This design was run with modified .lib files in place of the original ASAP7 PDK's. Gate delays, capacitances and power were changed (see the excerpt below), so these are not the results of the original ASAP7. The PDK's .lef, .gds and wire RC files are unchanged.

## src/rtl/demux_pkg.sv

```systemverilog
// Shared types and constants for the demux_stream block: channel slot
// state encoding, default geometry and the drop counter width.
package demux_pkg;

    typedef enum logic {
        CH_EMPTY = 1'b0,
        CH_FULL  = 1'b1
    } ch_state_e;

    localparam int DEF_WIDTH    = 8;
    localparam int DEF_CHANNELS = 8;
    localparam int DROP_CNT_W   = 8;

endpackage

```

## src/rtl/demux_slot.sv

```systemverilog
// One-entry holding slot for a single demux output channel with a
// valid/ready drain side; a write while draining replaces the word.
//
// state    | meaning
// ---------+-------------------------------------------
// CH_EMPTY | no word held, out valid low
// CH_FULL  | word held in data, waiting for rd_ready
module demux_slot
    import demux_pkg::*;
#(
    parameter int WIDTH = DEF_WIDTH
) (
    input  logic             clk,
    input  logic             rst_n,
    input  logic             wr,
    input  logic [WIDTH-1:0] wr_data,
    input  logic             rd_ready,
    output logic             valid,
    output logic [WIDTH-1:0] data,
    output logic             writable
);

    ch_state_e state_q, state_d;

    always_ff @(posedge clk or negedge rst_n) begin
        if (!rst_n) begin
            state_q <= CH_EMPTY;
        end else begin
            state_q <= state_d;
        end
    end

    always_comb begin
        state_d = state_q;
        case (state_q)
            CH_EMPTY: if (wr) state_d = CH_FULL;
            CH_FULL: begin
                if (wr)            state_d = CH_FULL;
                else if (rd_ready) state_d = CH_EMPTY;
            end
            default: state_d = CH_EMPTY;
        endcase
    end

    // Data is only ever replaced by a write, never cleared outside reset.
    always_ff @(posedge clk or negedge rst_n) begin
        if (!rst_n) begin
            data <= '0;
        end else if (wr) begin
            data <= wr_data;
        end
    end

    assign valid    = (state_q == CH_FULL);
    assign writable = (state_q == CH_EMPTY) || rd_ready;

endmodule

```

## src/rtl/demux_stream.sv

```systemverilog
// Registered 1-to-N stream demultiplexer with per-channel holding slots.
// Optional broadcast input enabled by defining DEMUX_STREAM_BCAST_EN.
module demux_stream
    import demux_pkg::*;
#(
    parameter int WIDTH    = DEF_WIDTH,
    parameter int CHANNELS = DEF_CHANNELS,
    parameter int SEL_W    = $clog2(CHANNELS)
) (
    input  logic                      clk,
    input  logic                      rst_n,
    input  logic                      en,
    input  logic                      in_valid,
    output logic                      in_ready,
    input  logic [WIDTH-1:0]          in_data,
    input  logic [SEL_W-1:0]          in_sel,
`ifdef DEMUX_STREAM_BCAST_EN
    input  logic                      in_bcast,
`endif
    output logic [CHANNELS-1:0]       out_valid,
    input  logic [CHANNELS-1:0]       out_ready,
    output logic [CHANNELS*WIDTH-1:0] out_data,
    output logic [DROP_CNT_W-1:0]     drop_cnt
);

    logic [CHANNELS-1:0] writable;
    logic [CHANNELS-1:0] wr;
    logic [31:0]         sel_ext;
    logic                sel_legal;
    logic                sel_writable;
    logic                bcast;
    logic                xfer;
    logic                drop;

`ifdef DEMUX_STREAM_BCAST_EN
    assign bcast = in_bcast;
`else
    assign bcast = 1'b0;
`endif

    assign sel_ext   = 32'(in_sel);
    assign sel_legal = (sel_ext < 32'(CHANNELS));

    // Loop-compare rather than writable[in_sel] so a non-power-of-2
    // CHANNELS never indexes past the vector.
    always_comb begin
        sel_writable = 1'b0;
        for (int i = 0; i < CHANNELS; i++) begin
            if (sel_ext == 32'(i)) sel_writable = writable[i];
        end
    end

    assign in_ready = en && (bcast ? (&writable) : (!sel_legal || sel_writable));
    assign xfer     = in_valid && in_ready;
    assign drop     = xfer && !bcast && !sel_legal;

    always_comb begin
        wr = '0;
        for (int i = 0; i < CHANNELS; i++) begin
            wr[i] = xfer && (bcast || (sel_ext == 32'(i)));
        end
    end

    always_ff @(posedge clk or negedge rst_n) begin
        if (!rst_n) begin
            drop_cnt <= '0;
        end else if (drop && (drop_cnt != '1)) begin
            drop_cnt <= drop_cnt + 1'b1;
        end
    end

    for (genvar i = 0; i < CHANNELS; i++) begin : g_slot
        demux_slot #(
            .WIDTH(WIDTH)
        ) u_slot (
            .clk      (clk),
            .rst_n    (rst_n),
            .wr       (wr[i]),
            .wr_data  (in_data),
            .rd_ready (out_ready[i]),
            .valid    (out_valid[i]),
            .data     (out_data[i*WIDTH +: WIDTH]),
            .writable (writable[i])
        );
    end

endmodule

```

## config.mk

```make
export PLATFORM = asap7
export DESIGN_NAME = demux_stream
export DESIGN_NICKNAME = d
export VERILOG_FILES = /design/src/rtl/demux_pkg.sv /design/src/rtl/demux_slot.sv /design/src/rtl/demux_stream.sv
export SDC_FILE = /design/constraint.sdc
export NUM_CORES = 1
export LEC_CHECK = 0
export ABC_AREA = 1
export BUFFER_PORTS_ARGS = -buffer_cell BUFx2_ASAP7_75t_R
export CAP_MARGIN = 0
export CORE_MARGIN = 1
export CORE_UTILIZATION = 59
export CORNER = TC
export CTS_CLUSTER_DIAMETER = 30
export DETAILED_ROUTE_END_ITERATION = 8
export PLACE_DENSITY = 0.84
export SYNTH_ARGS = -nofsm -noshare
export SYNTH_HDL_FRONTEND = slang
export SYNTH_SLANG_ARGS = --single-unit
export TC_NLDM_LIB_FILES = /design/modified/asap7sc7p5t_AO_RVT_TT_nldm_211120.lib /design/modified/asap7sc7p5t_INVBUF_RVT_TT_nldm_220122.lib /design/modified/asap7sc7p5t_OA_RVT_TT_nldm_211120.lib /design/modified/asap7sc7p5t_SIMPLE_RVT_TT_nldm_211120.lib /design/modified/asap7sc7p5t_SEQ_RVT_TT_nldm_220123.lib
```

## constraint.sdc

```tcl
# times in ps, capacitances in fF
create_clock -name clk -period 890 [get_ports clk]
set_input_delay 178 -clock clk [delete_from_list [all_inputs] [get_ports clk]]
set_output_delay 178 -clock clk [all_outputs]
set_load 5 [all_outputs]
```

## asap7_excerpts/config.mk

```make
# Excerpt of asap7/config.mk
# A value set with ?= is a default, which the design's own settings replace.
export DONT_USE_CELLS          = *x1p*_ASAP7* *xp*_ASAP7*
export DONT_USE_CELLS          += SDF* ICG*
export IO_PLACER_H             ?= M4
export IO_PLACER_V             ?= M5
export PLACE_DENSITY ?= 0.60
export MIN_ROUTING_LAYER       ?= M2
export MIN_CLK_ROUTING_LAYER   ?= M4
export MAX_ROUTING_LAYER       ?= M7
```

## asap7_excerpts/tech.lef

```lef
# Excerpt of asap7/lef/asap7_tech_1x_201209.lef
LAYER M1
  TYPE ROUTING ;
  DIRECTION VERTICAL ;
  PITCH 0.036 ;
  WIDTH 0.018 ;
END M1
LAYER M2
  TYPE ROUTING ;
  DIRECTION HORIZONTAL ;
  WIDTH 0.018 ;
  PITCH 0.045 0.036 ;
END M2
LAYER M3
  TYPE ROUTING ;
  DIRECTION VERTICAL ;
  PITCH 0.036 ;
  WIDTH 0.018 ;
END M3
LAYER M4
  TYPE ROUTING ;
  DIRECTION HORIZONTAL ;
  PITCH 0.048 ;
  WIDTH 0.024 ;
END M4
LAYER M5
  TYPE ROUTING ;
  DIRECTION VERTICAL ;
  PITCH 0.048 ;
  WIDTH 0.024 ;
END M5
LAYER M6
  TYPE ROUTING ;
  DIRECTION HORIZONTAL ;
  PITCH 0.064 ;
  WIDTH 0.032 ;
END M6
LAYER M7
  TYPE ROUTING ;
  DIRECTION VERTICAL ;
  PITCH 0.064 ;
  WIDTH 0.032 ;
  TYPE ROUTING ;
  DIRECTION VERTICAL ;
END M7
# Excerpt of asap7/lef/asap7sc7p5t_28_R_1x_220121a.lef
SITE asap7sc7p5t
  CLASS CORE ;
  SIZE 0.054 BY 0.270 ;
END asap7sc7p5t
```

## asap7_excerpts/setRC.tcl

```tcl
# Excerpt of asap7/setRC.tcl
# Resistance in kohm and capacitance in fF, per um of wire. Final timing uses extracted values instead.
set_layer_rc -layer M2 -resistance 4.62311E-02 -capacitance 1.84542E-01
set_layer_rc -layer M3 -resistance 3.63251E-02 -capacitance 1.53955E-01
set_layer_rc -layer M4 -resistance 2.03083E-02 -capacitance 1.89434E-01
set_layer_rc -layer M5 -resistance 1.93005E-02 -capacitance 1.71593E-01
set_layer_rc -layer M6 -resistance 1.18619E-02 -capacitance 1.76146E-01
set_layer_rc -layer M7 -resistance 1.25311E-02 -capacitance 1.47030E-01
set_wire_rc -signal -resistance 3.23151E-02 -capacitance 1.73323E-01
set_wire_rc -clock -resistance 5.13971E-02 -capacitance 1.44549E-01
```

## asap7_excerpts/modified/cells.lib

```liberty
/* modified .lib: these are not the original PDK's values */
/* Excerpt of the modified library that the flow read. It holds, for a selection of cell families,
   the type with the most instances after synthesis of run 1. It also covers part of the worst setup
   path after layout of run 1. Delay tables are given for some arcs of that path, cut to the rows
   and columns near its slews and loads. The other tables are samples, cut to their first index
   points. All files have the units and conditions of the first. Other cells, attributes and tables
   are omitted. */
/* /design/modified/asap7sc7p5t_AO_RVT_TT_nldm_211120.lib (modified) */
library (asap7sc7p5t_AO_RVT_TT_nldm_211120) {
  delay_model : table_lookup;
  capacitive_load_unit (1,ff);
  leakage_power_unit : "1pW";
  time_unit : "1ps";
  voltage_unit : "1V";
  input_threshold_pct_fall : 50;
  input_threshold_pct_rise : 50;
  nom_voltage : 0.7;
  output_threshold_pct_fall : 50;
  output_threshold_pct_rise : 50;
  slew_lower_threshold_pct_fall : 10;
  slew_lower_threshold_pct_rise : 10;
  slew_upper_threshold_pct_fall : 90;
  slew_upper_threshold_pct_rise : 90;
  lu_table_template (delay_template_7x7_x1) {
    variable_1 : input_net_transition;
    variable_2 : total_output_net_capacitance;
  }
  cell (AO21x1_ASAP7_75t_R) {
    area : 0.08748;
    leakage_power () {
      value : 122.546;
    }
    pin (Y) {
      direction : output;
      function : "(A1 * A2) + (B)";
      timing () {
        related_pin : "A1";
        timing_sense : positive_unate;
        timing_type : combinational;
        cell_fall (delay_template_7x7_x1) {
          index_1 ("20, 40");
          index_2 ("0.72, 1.44");
          values ( \
            "40.0608, 45.0298", \
            "49.0681, 54.2064" \
          );
        }
      }
    }
    pin (A1) {
      direction : input;
      capacitance : 0.378097;
    }
    pin (A2) {
      direction : input;
      capacitance : 0.387614;
    }
    pin (B) {
      direction : input;
      capacitance : 0.388101;
    }
  }
}
/* /design/modified/asap7sc7p5t_INVBUF_RVT_TT_nldm_220122.lib (modified) */
library (asap7sc7p5t_INVBUF_RVT_TT_nldm_211120) {
  lu_table_template (delay_template_7x7_x1) {
    variable_1 : input_net_transition;
    variable_2 : total_output_net_capacitance;
  }
  power_lut_template (power_template_7x7_x1) {
    variable_1 : input_transition_time;
    variable_2 : total_output_net_capacitance;
  }
  cell (BUFx2_ASAP7_75t_R) {
    area : 0.0729;
    leakage_power () {
      value : 88.6769;
    }
    pin (Y) {
      direction : output;
      function : "A";
      timing () {
        related_pin : "A";
        timing_sense : positive_unate;
        timing_type : combinational;
        cell_rise (delay_template_7x7_x1) {
          index_1 ("40, 80, 160");
          index_2 ("1.44, 2.88, 5.76, 11.52");
          values ( \
            "33.9838, 38.1792, 45.6612, 59.8726", \
            "43.0199, 47.3402, 54.8764, 69.1643", \
            "54.9195, 59.6179, 67.2774, 81.5992" \
          );
        }
        cell_fall (delay_template_7x7_x1) {
          index_1 ("5, 10");
          index_2 ("1.44, 2.88");
          values ( \
            "22.7169, 26.4668", \
            "24.7898, 28.5664" \
          );
        }
      }
    }
    pin (A) {
      direction : input;
      capacitance : 0.406052;
    }
  }
  cell (INVx1_ASAP7_75t_R) {
    area : 0.04374;
    leakage_power () {
      value : 28.6489;
    }
    pin (Y) {
      direction : output;
      function : "!A";
      timing () {
        related_pin : "A";
        timing_sense : negative_unate;
        timing_type : combinational;
        cell_rise (delay_template_7x7_x1) {
          index_1 ("5, 10, 20, 40");
          index_2 ("1.44, 2.88, 5.76");
          values ( \
            "8.85712, 14.018, 24.278", \
            "10.4543, 15.5816, 25.8642", \
            "13.7417, 19.0481, 29.2118", \
            "18.6287, 25.4125, 35.9657" \
          );
        }
      }
      internal_power () {
        related_pin : "A";
        rise_power (power_template_7x7_x1) {
          index_1 ("5, 10, 20");
          index_2 ("0.72, 1.44, 2.88");
          values ( \
            "0.0644353, 0.0661212, 0.0672602", \
            "0.0616056, 0.0631961, 0.0636832", \
            "0.0606134, 0.0616189, 0.0636175" \
          );
        }
      }
    }
    pin (A) {
      direction : input;
      capacitance : 0.582732;
    }
  }
  cell (INVx2_ASAP7_75t_R) {
    area : 0.05832;
    pin (Y) {
      direction : output;
      function : "!A";
      timing () {
        related_pin : "A";
        timing_sense : negative_unate;
        timing_type : combinational;
        cell_fall (delay_template_7x7_x1) {
          index_1 ("80, 160, 320");
          index_2 ("1.44, 2.88");
          values ( \
            "14.7955, 20.6155", \
            "19.0736, 27.1236", \
            "24.0807, 35.0398" \
          );
        }
      }
    }
    pin (A) {
      direction : input;
      capacitance : 1.12124;
    }
  }
}
/* /design/modified/asap7sc7p5t_OA_RVT_TT_nldm_211120.lib (modified) */
library (asap7sc7p5t_OA_RVT_TT_nldm_211120) {
  lu_table_template (delay_template_7x7_x1) {
    variable_1 : input_net_transition;
    variable_2 : total_output_net_capacitance;
  }
  power_lut_template (power_template_7x7_x1) {
    variable_1 : input_transition_time;
    variable_2 : total_output_net_capacitance;
  }
  cell (OAI21x1_ASAP7_75t_R) {
    area : 0.11664;
    leakage_power () {
      value : 91.0553;
    }
    pin (Y) {
      direction : output;
      function : "(!A1 * !A2) + (!B)";
      timing () {
        related_pin : "A1";
        timing_sense : negative_unate;
        timing_type : combinational;
        cell_rise (delay_template_7x7_x1) {
          index_1 ("5, 10");
          index_2 ("0.72, 1.44, 2.88");
          values ( \
            "11.2614, 14.3677, 20.5325", \
            "12.915, 16.0524, 22.2562" \
          );
        }
      }
      internal_power () {
        related_pin : "B";
        when : "(!A1 * A2)";
        rise_power (power_template_7x7_x1) {
          index_1 ("5, 10");
          index_2 ("0.72, 1.44, 2.88");
          values ( \
            "0.255012, 0.257751, 0.262152", \
            "0.247584, 0.252545, 0.254348" \
          );
        }
      }
    }
    pin (A1) {
      direction : input;
      capacitance : 0.94554;
    }
    pin (A2) {
      direction : input;
      capacitance : 0.809622;
    }
    pin (B) {
      direction : input;
      capacitance : 1.06309;
    }
  }
}
/* /design/modified/asap7sc7p5t_SIMPLE_RVT_TT_nldm_211120.lib (modified) */
library (asap7sc7p5t_SIMPLE_RVT_TT_nldm_211120) {
  lu_table_template (delay_template_7x7_x1) {
    variable_1 : input_net_transition;
    variable_2 : total_output_net_capacitance;
  }
  cell (AND2x2_ASAP7_75t_R) {
    area : 0.08748;
    pin (Y) {
      direction : output;
      function : "(A * B)";
      timing () {
        related_pin : "A";
        timing_sense : positive_unate;
        timing_type : combinational;
        cell_rise (delay_template_7x7_x1) {
          index_1 ("20, 40, 80");
          index_2 ("11.52, 23.04, 46.08");
          values ( \
            "41.2305, 62.3448, 104.361", \
            "44.9322, 66.0524, 108.068", \
            "50.2533, 71.4719, 113.444" \
          );
        }
      }
    }
    pin (A) {
      direction : input;
      capacitance : 0.44466;
    }
    pin (B) {
      direction : input;
      capacitance : 0.484216;
    }
  }
  cell (AND3x1_ASAP7_75t_R) {
    area : 0.08748;
    leakage_power () {
      value : 80.608;
    }
    pin (Y) {
      direction : output;
      function : "(A * B * C)";
    }
    pin (A) {
      direction : input;
      capacitance : 0.542575;
    }
    pin (B) {
      direction : input;
      capacitance : 0.508774;
    }
    pin (C) {
      direction : input;
      capacitance : 0.508107;
    }
  }
  cell (NAND3x2_ASAP7_75t_R) {
    area : 0.2916;
    leakage_power () {
      value : 138.043;
    }
    pin (Y) {
      direction : output;
      function : "(!A) + (!B) + (!C)";
      timing () {
        related_pin : "A";
        timing_sense : negative_unate;
        timing_type : combinational;
        cell_rise (delay_template_7x7_x1) {
          index_1 ("5, 10");
          index_2 ("1.44, 2.88, 5.76");
          values ( \
            "12.9143, 17.041, 24.819", \
            "15.0743, 19.2179, 27.0679" \
          );
        }
      }
    }
    pin (A) {
      direction : input;
      capacitance : 1.90356;
    }
    pin (B) {
      direction : input;
      capacitance : 1.86075;
    }
    pin (C) {
      direction : input;
      capacitance : 1.71696;
    }
  }
  cell (NOR2x1_ASAP7_75t_R) {
    area : 0.08748;
    leakage_power () {
      value : 42.6727;
    }
    pin (Y) {
      direction : output;
      function : "(!A * !B)";
      timing () {
        related_pin : "A";
        timing_sense : negative_unate;
        timing_type : combinational;
        cell_rise (delay_template_7x7_x1) {
          index_1 ("5, 10");
          index_2 ("0.72, 1.44, 2.88");
          values ( \
            "14.8139, 19.2921, 28.1142", \
            "17.2138, 21.7274, 30.5953" \
          );
        }
      }
    }
    pin (A) {
      direction : input;
      capacitance : 0.961306;
    }
    pin (B) {
      direction : input;
      capacitance : 0.976493;
    }
  }
  cell (OR2x2_ASAP7_75t_R) {
    area : 0.08748;
    leakage_power () {
      value : 159.197;
    }
    pin (Y) {
      direction : output;
      function : "(A) + (B)";
    }
    pin (A) {
      direction : input;
      capacitance : 0.405374;
    }
    pin (B) {
      direction : input;
      capacitance : 0.416611;
    }
  }
  cell (OR3x1_ASAP7_75t_R) {
    area : 0.08748;
    pin (Y) {
      direction : output;
      function : "(A) + (B) + (C)";
      timing () {
        related_pin : "A";
        timing_sense : positive_unate;
        timing_type : combinational;
        cell_rise (delay_template_7x7_x1) {
          index_1 ("20, 40");
          index_2 ("5.76, 11.52");
          values ( \
            "49.6561, 79.2174", \
            "54.812, 84.3666" \
          );
        }
      }
    }
    pin (A) {
      direction : input;
      capacitance : 0.473207;
    }
    pin (B) {
      direction : input;
      capacitance : 0.44245;
    }
    pin (C) {
      direction : input;
      capacitance : 0.442678;
    }
  }
  cell (TIEHIx1_ASAP7_75t_R) {
    area : 0.04374;
    leakage_power () {
      value : 0.762845;
    }
    pin (H) {
      direction : output;
      function : "1";
    }
  }
}
/* /design/modified/asap7sc7p5t_SEQ_RVT_TT_nldm_220123.lib (modified) */
library (asap7sc7p5t_SEQ_RVT_TT_nldm_220123) {
  lu_table_template (delay_template_7x7) {
    variable_1 : input_net_transition;
    variable_2 : total_output_net_capacitance;
  }
  power_lut_template (passive_power_template_7x1) {
    variable_1 : input_transition_time;
  }
  cell (DFFASRHQNx1_ASAP7_75t_R) {
    area : 0.37908;
    leakage_power () {
      value : 305.868;
    }
    pin (QN) {
      direction : output;
      function : "IQN";
      timing () {
        related_pin : "CLK";
        timing_sense : non_unate;
        timing_type : rising_edge;
        cell_rise (delay_template_7x7) {
          index_1 ("5, 10");
          index_2 ("0.72, 1.44, 2.88");
          values ( \
            "66.1589, 72.8497, 83.8521", \
            "68.3838, 75.0723, 86.0822" \
          );
        }
      }
    }
    pin (CLK) {
      direction : input;
      capacitance : 0.444383;
      internal_power () {
        when : "(!D * !RESETN * !SETN * !QN)";
        rise_power (passive_power_template_7x1) {
          index_1 ("5, 10");
          values ( \
            "0.165549, 0.163747" \
          );
        }
      }
    }
    pin (D) {
      direction : input;
      capacitance : 0.539212;
    }
    pin (RESETN) {
      direction : input;
      capacitance : 0.710198;
    }
    pin (SETN) {
      direction : input;
      capacitance : 1.03627;
    }
    ff (IQN,IQNN) {
      clear : "!SETN";
      clocked_on : "CLK";
      next_state : "!D";
      preset : "!RESETN";
    }
  }
}
```

The following results are with the modified .lib, not the original.
* Cells and area after synthesis of run 1, for the excerpt's cell types *
cells by type
  cell type        count  area (um^2)
  OAI21x1          133    15.513
  INVx1            92     4.024
  DFFASRHQNx1      72     27.294
  BUFx2            16     1.166
  NAND3x2          10     2.916
  AND3x1           7      0.612
  OR2x2            5      0.437
  AND2x2           1      0.087
  AO21x1           1      0.087
  NOR2x1           1      0.087
  OR3x1            1      0.087
  INVx2            1      0.058
  TIEHIx1          1      0.044
  other types (9)  22     2.508
  total            363    54.923

* Slew, load and delay along the final worst setup path of run 1 *
With extracted wires. A load is pins plus wire; the timer also models wire resistance, so a delay can differ from the table's value at that load.

start of the path
  path type = input to output
  input arrival = 178.0 ps

arcs
  cell type  arc    transitions  input wire delay (ps)  input slew (ps)  load capacitance (fF)  cell delay (ps)
  BUFx2      A->Y   fall->fall   0.0                    0.1              2.40                   23.1
  INVx1      A->Y   fall->rise   0.3                    16.0             4.30                   22.6
  OR3x1      A->Y   rise->rise   0.2                    37.9             10.89                  79.8
  INVx2      A->Y   rise->fall   1.6                    134.2            2.26                   21.8
  AO21x1     A1->Y  fall->fall   0.1                    28.0             0.64                   43.1
  INVx1      A->Y   fall->rise   0.0                    15.8             2.26                   15.3
  AND2x2     A->Y   rise->rise   0.1                    21.6             16.60                  50.4
  BUFx2      A->Y   rise->rise   0.9                    74.6             5.65                   53.0

end of the path
  arrival time = 490.8 ps
  required time = 712.0 ps
  slack = 221.2 ps

The following results are with the modified .lib, not the original.
==> results.tsv, run 1 <==
stage	metric	value	unit
logic_synthesis	ys_ff_latch	72	
critical_path	startpoint_type	input pin	
global_route	grt_max_degree	73	
global_route	grt_usage	10.1	%
route	drt_iter0_markers	94	
clock_network	clk_pin_slew	42	ps
clock_network	clock_latency	75	ps
clock_network	cts_tree	built	
floorplanning	die-height	11.6	µm
clock_network	cts-hold-fix-buffers	0	
layout	drive_gt1_share	25.4	%
clock_network	cts_sinks	72	
flow_run	max-cap-violations	0	
global_route	grt_pass1_wl	1.73	mm
layout	final_common_cell	OAI21x1	
sta	tightest_slew	270	ps
logic_synthesis	synth.avg_cell_area	0.151	µm²
critical_path	reg2reg_depth	8	
worst_hold_path	hold_path.class	flop to flop	
clock_network	cts_buffers	9	
logic_synthesis	ys_seq_area_share	49.7	%
route	routed_wl	1.10	mm
global_route	grt_overflow_total	0	
critical_path	cp_data_arrival_time	491	ps
place	post-place-ws	222	ps
layout	layout_common_cells	133 x OAI21x1, 103 x BUFx2, 92 x INVx1	
layout	regArea	27.3	µm²
layout	fill_cells	494	
critical_path	path_class	input pin to primary output	
critical_path	critPathCaptureType	primary output	
route	drc	0	
place	port_buffers	95	
logic_synthesis	syn_area	54.9	µm²
floorplanning	rows	35	
pwr	cellPowerDensity	3670	mW/mm²
logic_synthesis	synth_cell_types	22	
pwr	power.leakage	31.3	nW
critical_path	r2r_start	g_slot[3].u_slot.valid	
critical_path	r2r-end	g_slot[0].u_slot.data[6]	
route	drt-wirelength-per-cell	1.83	µm
worst_hold_path	hp-start	g_slot[7].u_slot.data[2]	
clock_network	h-tree-depth	3	
route	vias_per_cell	6.31	
floorplanning	io_pins	104	
clock_network	postCtsSetupRepairBufs	0	
sta	slew_violations	0	
sta	fin_hold_ws	72.0	ps
layout	diodes	0	
layout	nNetsFinal	546	
layout	areaGrowthSynthToFinish	21.8	%
global_route	grt_pass1_vias	3572	
sta	setup_violations	0	
sta	period_share	75.1	%
layout	fin_area	66.9	µm²
floorplanning	core_area	90.8	µm²
sta	hold_viol_final	0	
sta	fin_skew	7.05	ps
critical_path	reg2reg_slack	430	ps
clock_network	clk_path_buf_depth	2	
route	route.antenna.remaining_nets	0	
floorplanning	initial_utilization	60.5	%
sta	fmax	1.50	GHz
sta	slew_headroom	15.5	%
route	via_count	3772	
sta	setup_slack	221	ps
floorplanning	die-area	136	µm²
place	place_hpwl	807	µm
critical_path	cp.required	712	ps
clock_network	ctsResizeCount	0	
logic_synthesis	syn_inst	363	
place	place_area	65.3	µm²
status	outcome	complete, no violations	
floorplanning	die_w	11.6	µm
pwr	ir_drop	1180	µV
place	routabilityCongestion	0.551	
clock_network	cts_root_buffer	BUFx2	
sta	fin_crit	669	ps
logic_synthesis	ys_warn_count	1	
worst_hold_path	min_to	g_slot[7].u_slot.data[2]	
critical_path	crit_fanout	10	
route	drtPass1Iterations	4	
sta	fin_setup_tns	0	ps
sta	rsz0062_at_grt	false	
worst_hold_path	worstHoldPathCells	3	
layout	multi_input_area	21.3	µm²
-- Yosys cell counts --
cell	instances	area [µm²]
OAI21x1	133	15.5
BUFx6f	1	0.146
NOR2x1	1	0.0875
NAND3x2	10	2.92
NAND2x2	5	0.729
AND2x2	1	0.0875
BUFx4	1	0.102
OR2x2	5	0.437
NAND3x1	1	0.160
BUFx3	6	0.525
TIEHIx1	1	0.0437
TIELOx1	1	0.0437
BUFx2	16	1.17
OR3x1	1	0.0875
INVx2	1	0.0583
AND3x1	7	0.612
DFFASRHQNx1	72	27.3
AO21x1	1	0.0875
INVx1	92	4.02
NAND2x1	5	0.437
BUFx12f	1	0.262
AND4x1	1	0.102
-- registers in the layout (all words and copies together), names as in the netlist --
signal and flops:
g_slot.u_slot.data 64, g_slot.u_slot.valid 8
-- stage by stage --
step | power (mW) | utilization, % | instances
CTS | 0.246 | 73.7 | 598
finish | 0.246 | 73.7 | 598
global route | 0.256 | 73.7 | 598
floorplan | 0.166 | - | 441
detailed placement | 0.194 | 71.8 | 582
global placement | 0.193 | 71.8 | 582
-- where the power goes --
| group | switching [mW] | internal (mW) |
|---|---|---|
| combinational | 0.0917 | 0.0294 |
| sequential | 0.00607 | 0.0646 |
| clock | 0.0328 | 0.0209 |
| total | 0.131 | 0.115 |
-- cell type report --
class | count | area share [%]
sequential | 72 | 40.8
multi-input combinational | 171 | 31.8
timing repair buffer | 96 | 10.6
inverter | 93 | 6.10
tie | 80 | 5.23
tap | 70 | 3.05
clock buffer | 13 | 2.11
clock inverter | 3 | 0.370
-- worst max path at each step --
stage / slack [ps] / cells past startpoint / to / startpoint
after floorplan: 341 / 8 / in_ready / in_sel[0]
after global placement: 229 / 8 / in_ready / in_sel[0]
after detailed placement: 222 / 8 / in_ready / in_sel[0]
after CTS: 222 / 8 / in_ready / in_sel[0]
after global routing: 209 / 8 / in_ready / in_sel[2]
final: 221 / 8 / in_ready / in_sel[0]
-- cells by family after synthesis --
kind of cell / after synthesis / share of synthesized area (%)
buffers and inverters: 118 / 11.4
AO/OA/AOI/OAI: 134 / 28.4
flip-flops: 72 / 49.7
AND/OR/NAND/NOR: 37 / 10.3
other: 2 / 0.159
-- routing by layer --
layer / wire [µm] / GRT usage (%) / share of wire, % / up-vias
M1: - / - / - / 1357
M2: 351 / 22.4 / 32 / 2032
M3: 544 / 20.4 / 50 / 316
M4: 142 / 3.19 / 13 / 67
M5: 57 / 3.89 / 5.2 / 0
M6: 0 / 0 / 0 / 0
M7: 0 / 0 / 0 / -
-- critical path, cell delays in order --
cell    delay (ps)
BUFx2           23
INVx1           23
OR3x1           80
INVx2           22
AO21x1          43
INVx1           15
AND2x2          50
BUFx2           53
(Power assumes the default switching activity.)
==> run 2: changes to the inputs <==
--- a/config.mk
+++ b/config.mk
@@ -9,11 +9,11 @@
 export BUFFER_PORTS_ARGS = -buffer_cell BUFx2_ASAP7_75t_R
 export CAP_MARGIN = 0
 export CORE_MARGIN = 1
-export CORE_UTILIZATION = 59
+export CORE_UTILIZATION = 49
 export CORNER = TC
 export CTS_CLUSTER_DIAMETER = 30
 export DETAILED_ROUTE_END_ITERATION = 8
-export PLACE_DENSITY = 0.84
+export PLACE_DENSITY = 0.75
 export SYNTH_ARGS = -nofsm -noshare
 export SYNTH_HDL_FRONTEND = slang
 export SYNTH_SLANG_ARGS = --single-unit
==> constraint.sdc (replaced) <==
# times in ps, capacitances in fF
create_clock -name clk -period 600 [get_ports clk]
set_input_delay 120 -clock clk [delete_from_list [all_inputs] [get_ports clk]]
set_output_delay 120 -clock clk [all_outputs]
set_load 5 [all_outputs]
The following results are with the modified .lib, not the original.
==> run 2 against run 1 <==
Compared with the run above:
- total power grew 47%
- final area grew 0.85%
- first-iteration DRC count grew 20%
- sequential share of layout area shrank 0.34 points
- cell count grew 1.8%
- critical path depth grew 1
- non-clock buffer count grew 5
- routed wire length grew 2.6%
- critical path type unchanged
- critical endpoint unchanged
==> results.tsv, run 2 (same netlist as run 1, synthesis figures left out) <==
stage	metric	value	unit	change
place	post-place-ws	120	ps	-102 ps
pwr	ir_drop	2380	µV	+100%
layout	utilization	62.5	%	-11 points
critical_path	path_class	input pin to primary output		
layout	final_common_cell	OAI21x1		
global_route	grt_pass1_vias	3626		+1.5%
clock_network	cts_buffers	9		unchanged
route	via_count	3807		+0.93%
clock_network	ctsResizeCount	0		unchanged
route	drc	0		unchanged
sta	period_share	79.7	%	
layout	nNetsFinal	551		+0.92%
clock_network	cts_root_buffer	BUFx2		
floorplanning	io_pins	104		unchanged
layout	max_flop_register	g_slot.u_slot.data		
critical_path	critPathBufInv	4		-1
clock_network	cts_sinks	72		unchanged
route	wl_m2	378	µm	+7.7%
floorplanning	initial_utilization	50.8	%	-9.6 points
status	outcome	complete, no violations		
place	routabilityCongestion	0.565		+2.5%
sta	hold_viol_final	0		unchanged
pwr	cellPowerDensity	5350	mW/mm²	+46%
route	drtPass1Iterations	3		-1
sta	slew_violations	0		unchanged
floorplanning	die-height	12.6	µm	+8.1%
global_route	grt_pass1_wl	1.80	mm	+4.0%
route	drt-wirelength-per-cell	1.85	µm	+0.79%
clock_network	clock_latency	77	ps	about the same
sta	setup_slack	122	ps	-99.6 ps
place	place_hpwl	839	µm	+4.0%
floorplanning	rows	38		+8.6%
pwr	p_seq_share	29.0	%	+0.2 points
route	routed_wl	1.12	mm	+2.6%
clock_network	clk_pin_slew	40	ps	-2 ps
route	route.antenna.remaining_nets	0		unchanged
sta	tightest_slew	199	ps	-71.7 ps
global_route	grt_max_degree	56		-23%
sta	fin_crit	478	ps	
layout	areaGrowthSynthToFinish	22.9	%	
route	vias_per_cell	6.25		-0.90%
pwr	internal_power	0.171	mW	+48%
place	dp_cells	593		+1.9%
place	port_buffers	95		unchanged
sta	rsz0062_at_grt	false		
clock_network	clk_path_buf_depth	2		unchanged
critical_path	startpoint_type	input pin		
pwr	p_total	0.361	mW	+47%
worst_hold_path	worstHoldPathCells	2		-1
pwr	p_switching	0.190	mW	+46%
worst_hold_path	hold_path.class	input pin to flop		
critical_path	cp_num_cells	9		+1
critical_path	crit_fanout	9		-1
critical_path	path_cells	BUFx2, INVx1, NAND3x2, INVx1, OAI21x1, AND3x1, NAND3x1, AND2x2, BUFx2		
pwr	power.leakage	31.7	nW	+1.4%
clock_network	h-tree-depth	3		unchanged
critical_path	reg2reg_depth	8		unchanged
critical_path	max_stage_delay	36	ps	-44 ps
sta	fin_setup_tns	0	ps	unchanged
sta	slew_headroom	37.9	%	+22 points
pwr	clkPwrFrac	21.0	%	-0.9 points
global_route	grt_usage	8.89	%	-1.3 points
critical_path	cp.required	480	ps	-232 ps
sta	fin_skew	8.61	ps	+1.55 ps
clock_network	cts_tree	built		
route	wl_m4	122	µm	-14%
pwr	switching_share	52.7	%	-0.44 points
layout	layout_common_cells	133 x OAI21x1, 103 x BUFx2, 92 x INVx1		
pwr	combPwrFrac	50.0	%	+0.7 points
sta	fmax	2.09	GHz	
layout	diodes	0		unchanged
layout	final_cells	609		+1.8%
layout	multi_input_area	21.3	µm²	unchanged
layout	fill_cells	620		+26%
critical_path	critPathCaptureType	primary output		
critical_path	cp_slowest_cell	NAND3x2		
sta	setup_violations	0		unchanged
route	drt_iter0_markers	113		+20%
global_route	grt_overflow_total	0		unchanged
clock_network	postCtsSetupRepairBufs	0		unchanged
floorplanning	core_area	108	µm²	+19%
critical_path	cp_data_arrival_time	358	ps	-132 ps
flow_run	max-cap-violations	0		unchanged
floorplanning	die_w	12.6	µm	+8.1%
layout	drive_gt1_share	26.1	%	+0.70 points
critical_path	cp_top_family	simple AND/OR/NAND/NOR gates		
clock_network	cts-hold-fix-buffers	0		unchanged
layout	regArea	27.3	µm²	unchanged
route	dr_wl_m3	555	µm	+2.0%
floorplanning	die-area	158	µm²	+17%
layout	largest_reg_flops	64		unchanged
-- run 2: path summary, 6_finish.rpt --
path | to | from | slack (ps)
setup / recovery | in_ready | in_sel[0] | 122
hold / removal | g_slot[7].u_slot.valid | out_ready[7] | 47
setup reg to reg | g_slot[5].u_slot.data[7] | g_slot[3].u_slot.valid | 220
hold reg to reg | g_slot[3].u_slot.data[2] | g_slot[3].u_slot.data[2] | 72
max in group asynchronous | g_slot[6].u_slot.data[2] | rst_n | 394
min in group asynchronous | g_slot[4].u_slot.data[1] | rst_n | 62
-- run 2: area by class of cell --
class | instances | area share, %
Clock buffer | 14 | 2.14
Clock inverter | 2 | 0.173
Inverter | 93 | 6.05
Multi-Input combinational cell | 171 | 31.5
Sequential cell | 72 | 40.4
Tap cell | 76 | 3.28
Tie cell | 80 | 5.18
Timing Repair Buffer | 101 | 11.2
-- run 2: power by group through the flow --
stage	clock, mW	sequential [mW]	combinational [mW]
3_5_place_dp	0	0.107	0.182
5_1_grt	0.0823	0.106	0.191
4_1_cts	0.0773	0.105	0.183
6_report	0.0760	0.105	0.180
3_3_place_gp	0	0.107	0.180
2_1_floorplan	0	0.106	0.139
-- run 2: layer usage --
| metal | share of wire (%) | vias to the layer above | GRT usage (%) |
|---|---|---|---|
| M1 | - | 1367 | - |
| M2 | 34 | 2115 | 18.9 |
| M3 | 49 | 250 | 17.6 |
| M4 | 11 | 75 | 2.98 |
| M5 | 6.0 | 0 | 4.38 |
| M6 | 0 | 0 | 0 |
| M7 | 0 | - | 0 |
-- run 2: through the flow --
stage / instance area, µm² / hold slack, ps
after global routing: 67.5 / 38.6
after global placement: 65.9 / 76.0
final: 67.5 / 47.0
after CTS: 67.5 / 44.2
after detailed placement: 65.9 / 76.7
after floorplan: 58.3 / 74.7
==> run 3: changes to the inputs <==
--- a/config.mk
+++ b/config.mk
@@ -5,7 +5,7 @@
 export SDC_FILE = /design/constraint.sdc
 export NUM_CORES = 1
 export LEC_CHECK = 0
-export ABC_AREA = 1
+export ABC_AREA = 0
 export BUFFER_PORTS_ARGS = -buffer_cell BUFx2_ASAP7_75t_R
 export CAP_MARGIN = 0
 export CORE_MARGIN = 1
==> constraint.sdc (replaced) <==
# times in ps, capacitances in fF
create_clock -name clk -period 434 [get_ports clk]
set_input_delay 86.8 -clock clk [delete_from_list [all_inputs] [get_ports clk]]
set_output_delay 86.8 -clock clk [all_outputs]
set_load 5 [all_outputs]
The following results are with the modified .lib, not the original.
==> run 3 against run 2 <==
Compared with the run above:
- largest cell class unchanged
- total power rose by 30%
- clock skew shrank 1.9 ps
- critical path type is now flop to primary output
- sequential power up 47%
- final area fell by 7.5%
- core utilization is 4.7 points lower
- synthesized cell count is 15% higher
- flip-flop and latch count unchanged
==> results.tsv, run 3 <==
stage	metric	value	unit	change
status	outcome	complete, no violations		
logic_synthesis	synth_cell_types	24		+9.1%
logic_synthesis	synth-async-reset-ratio	100	%	unchanged
global_route	grt_pass1_vias	3368		-7.1%
sta	fin_hold_ws	8.67	ps	-38.3 ps
route	drt-wirelength-per-cell	1.83	µm	-0.74%
critical_path	cp_top_family	compound AO/OA/AOI/OAI gates		
logic_synthesis	yosysMostFrequentCell	INVx1		
global_route	grt_max_degree	41		-27%
clock_network	cts-hold-fix-buffers	0		unchanged
place	routabilityCongestion	0.560		-0.81%
sta	fmax	2.33	GHz	
sta	fin_setup_tns	0	ps	unchanged
clock_network	cts_buffers	9		unchanged
critical_path	cp_slowest_cell	DFFASRHQNx1		
sta	fin_crit	430	ps	
floorplanning	core_area	108	µm²	unchanged
floorplanning	die_w	12.6	µm	+0.15%
logic_synthesis	yosys-top-cells-area	DFFASRHQNx1 50%, AO21x1 10%, BUFx2 8.2%		
sta	setup_violations	0		unchanged
logic_synthesis	yosys.area.top_type_share	49.5	%	-0.18 points
flow_run	max-cap-violations	0		unchanged
layout	nNetsFinal	543		-1.5%
logic_synthesis	ys_ff_latch	72		unchanged
layout	regArea	27.3	µm²	unchanged
critical_path	reg2reg_slack	24	ps	-196 ps
route	routed_wl	1.10	mm	-2.0%
place	place_hpwl	821	µm	-2.2%
layout	final_cells	601		-1.3%
global_route	grt_usage	8.42	%	-0.47 points
route	drt_iter0_markers	51		-55%
sta	period_share	99.0	%	
pwr	p_total	0.468	mW	+30%
layout	layout_common_cells	102 x BUFx2, 78 x INVx1, 72 x DFFASRHQNx1, 72 x TIEHIx1, 65 x AO21x1		
global_route	grt_pass1_wl	1.71	mm	-4.9%
layout	max_flop_register	g_slot.u_slot.data		
layout	fill_cells	589		-5.0%
pwr	ir_drop	3860	µV	+62%
critical_path	r2r_start	g_slot[0].u_slot.valid		
pwr	power.leakage	34.0	nW	+7.1%
critical_path	path_cells	OR2x2, AO21x1, AO221x1, OA21x2, BUFx6f		
pwr	cellPowerDensity	7490	mW/mm²	+40%
logic_synthesis	ys_warn_count	1		unchanged
pwr	combPwrFrac	45.1	%	-4.9 points
route	drc	0		unchanged
clock_network	cts_sinks	72		unchanged
floorplanning	initial_utilization	51.0	%	+0.19 points
logic_synthesis	syn_inst	418		+15%
route	routed.top_layer	M5		
sta	hold_viol_final	0		unchanged
floorplanning	die-height	12.6	µm	+0.15%
floorplanning	rows	38		unchanged
logic_synthesis	syn_area	55.1	µm²	+0.37%
layout	diodes	0		unchanged
logic_synthesis	yosys.area.top_type	DFFASRHQNx1		
critical_path	critPathBufInv	1		-3
sta	tightest_slew	121	ps	-78.1 ps
sta	fin_skew	6.72	ps	-1.89 ps
floorplanning	die-area	159	µm²	+0.30%
route	dr_wl_m3	519	µm	-6.5%
layout	areaGrowthSynthToFinish	13.3	%	
logic_synthesis	ys.flop_type	DFFASRHQNx1		
pwr	p_seq_share	32.9	%	+3.9 points
logic_synthesis	ys_seq_area_share	49.5	%	-0.18 points
logic_synthesis	synth.avg_cell_area	0.132	µm²	-13%
route	vias_per_cell	6.24		-0.21%
sta	rsz0062_at_grt	true		
pwr	p_switching	0.233	mW	+22%
route	wl_m4	154	µm	+26%
critical_path	startpoint_type	flop		
critical_path	crit_fanout	2		-7
logic_synthesis	synth_commonest_cells	78 x INVx1, 72 x DFFASRHQNx1, 65 x AO21x1, 62 x BUFx2, 42 x AND3x1		
place	port_buffers	95		unchanged
clock_network	clk_pin_slew	45	ps	+5 ps
layout	final_common_cell	BUFx2		
clock_network	clk_path_buf_depth	2		unchanged
pwr	internal_power	0.235	mW	+38%
critical_path	cp.required	347	ps	-133 ps
critical_path	path_class	flop to primary output		
layout	multi_input_area	16.1	µm²	-24%
layout	largest_reg_flops	64		unchanged
critical_path	cp_num_cells	5		-4
floorplanning	io_pins	104		unchanged
worst_hold_path	hold_path.class	input pin to async pin		
critical_path	reg2reg_depth	8		unchanged
sta	slew_headroom	62.3	%	+24 points
place	dp_cells	580		-2.2%
route	route.antenna.remaining_nets	0		unchanged
route	wl_m2	391	µm	+3.4%
layout	drive_gt1_share	30.1	%	+4.0 points
global_route	grt_overflow_total	0		unchanged
clock_network	clock_latency	75	ps	about the same
critical_path	crit_start	g_slot[0].u_slot.valid		
pwr	clkPwrFrac	22.0	%	+1.0 points
sta	slew_violations	0		unchanged
route	drtPass1Iterations	4		+1
critical_path	max_stage_delay	86	ps	+50 ps
clock_network	h-tree-depth	3		unchanged
route	via_count	3749		-1.5%
clock_network	cts_root_buffer	BUFx2		
critical_path	cp_data_arrival_time	343	ps	-15 ps
critical_path	critPathCaptureType	primary output		
pwr	switching_share	49.8	%	-3.0 points
clock_network	cts_tree	built		
-- run 3: cell count changes in the layout (fill, tap and decap cells not counted), sizes merged, moves of 9 or more --
cell,delta
AO21,+64
INV,-13
NAND3,-10
NOR2,+9
OAI21,-130
OA21,+13
AND3,+35
-- run 3: repair_timing --
action,in CTS,in global routing
endpoints found under the hold margin,0,0
gates resized for setup,3,0
pin swaps,3,3
setup endpoints to repair,1,7
setup buffers,3,2
cloned,0,0
-- run 3: power groups by stage --
stage          clock network [mW]  registers, mW  logic (mW)
6_report                    0.103          0.154       0.211
2_1_floorplan                   0          0.154       0.190
5_1_grt                     0.109          0.156       0.222
3_3_place_gp                    0          0.157       0.208
4_1_cts                     0.104          0.154       0.213
3_5_place_dp                    0          0.158       0.211
-- run 3: area by class of cell --
class / instances / area share, %
sequential: 72 / 43.7
multi-input combinational: 170 / 25.8
timing repair buffer: 109 / 13.5
tie: 80 / 5.60
inverter: 78 / 5.46
tap: 76 / 3.55
clock buffer: 12 / 1.94
clock inverter: 4 / 0.490
-- run 3: logic make-up (layout without fill, tap and decap cells) --
group,count (synthesis),in the layout,share of synthesized area [%]
simple gates,76,76,12.8
buf+inv,174,203,21.2
flops,72,72,49.5
other cells,2,80,0.159
compound gates,94,94,16.3
-- run 3: routing by layer --
layer	up-vias	GRT usage, %
M1	1349	-
M2	2014	19.3
M3	333	16.3
M4	53	3.03
M5	0	2.95
M6	0	0
M7	-	0
-- run 3: metrics by stage --
stage / instance area (µm²) / util (%) / worst slack [ps]
2_1_floorplan: 58.5 / - / 28.4
3_3_place_gp: 60.4 / 55.9 / 15.2
3_5_place_dp: 60.4 / 55.9 / 4.75
4_1_cts: 62.3 / 57.6 / 0.0410
5_1_grt: 62.4 / 57.8 / -13.0
6_report: 62.4 / 57.8 / 4.15
-- run 3: final timing paths --
check,end
setup / recovery,in_ready
hold / removal,g_slot[3].u_slot.data[2]
setup reg to reg,g_slot[1].u_slot.data[2]
hold reg to reg,g_slot[6].u_slot.valid
max in group asynchronous,g_slot[2].u_slot.data[1]
min in group clk,g_slot[6].u_slot.valid
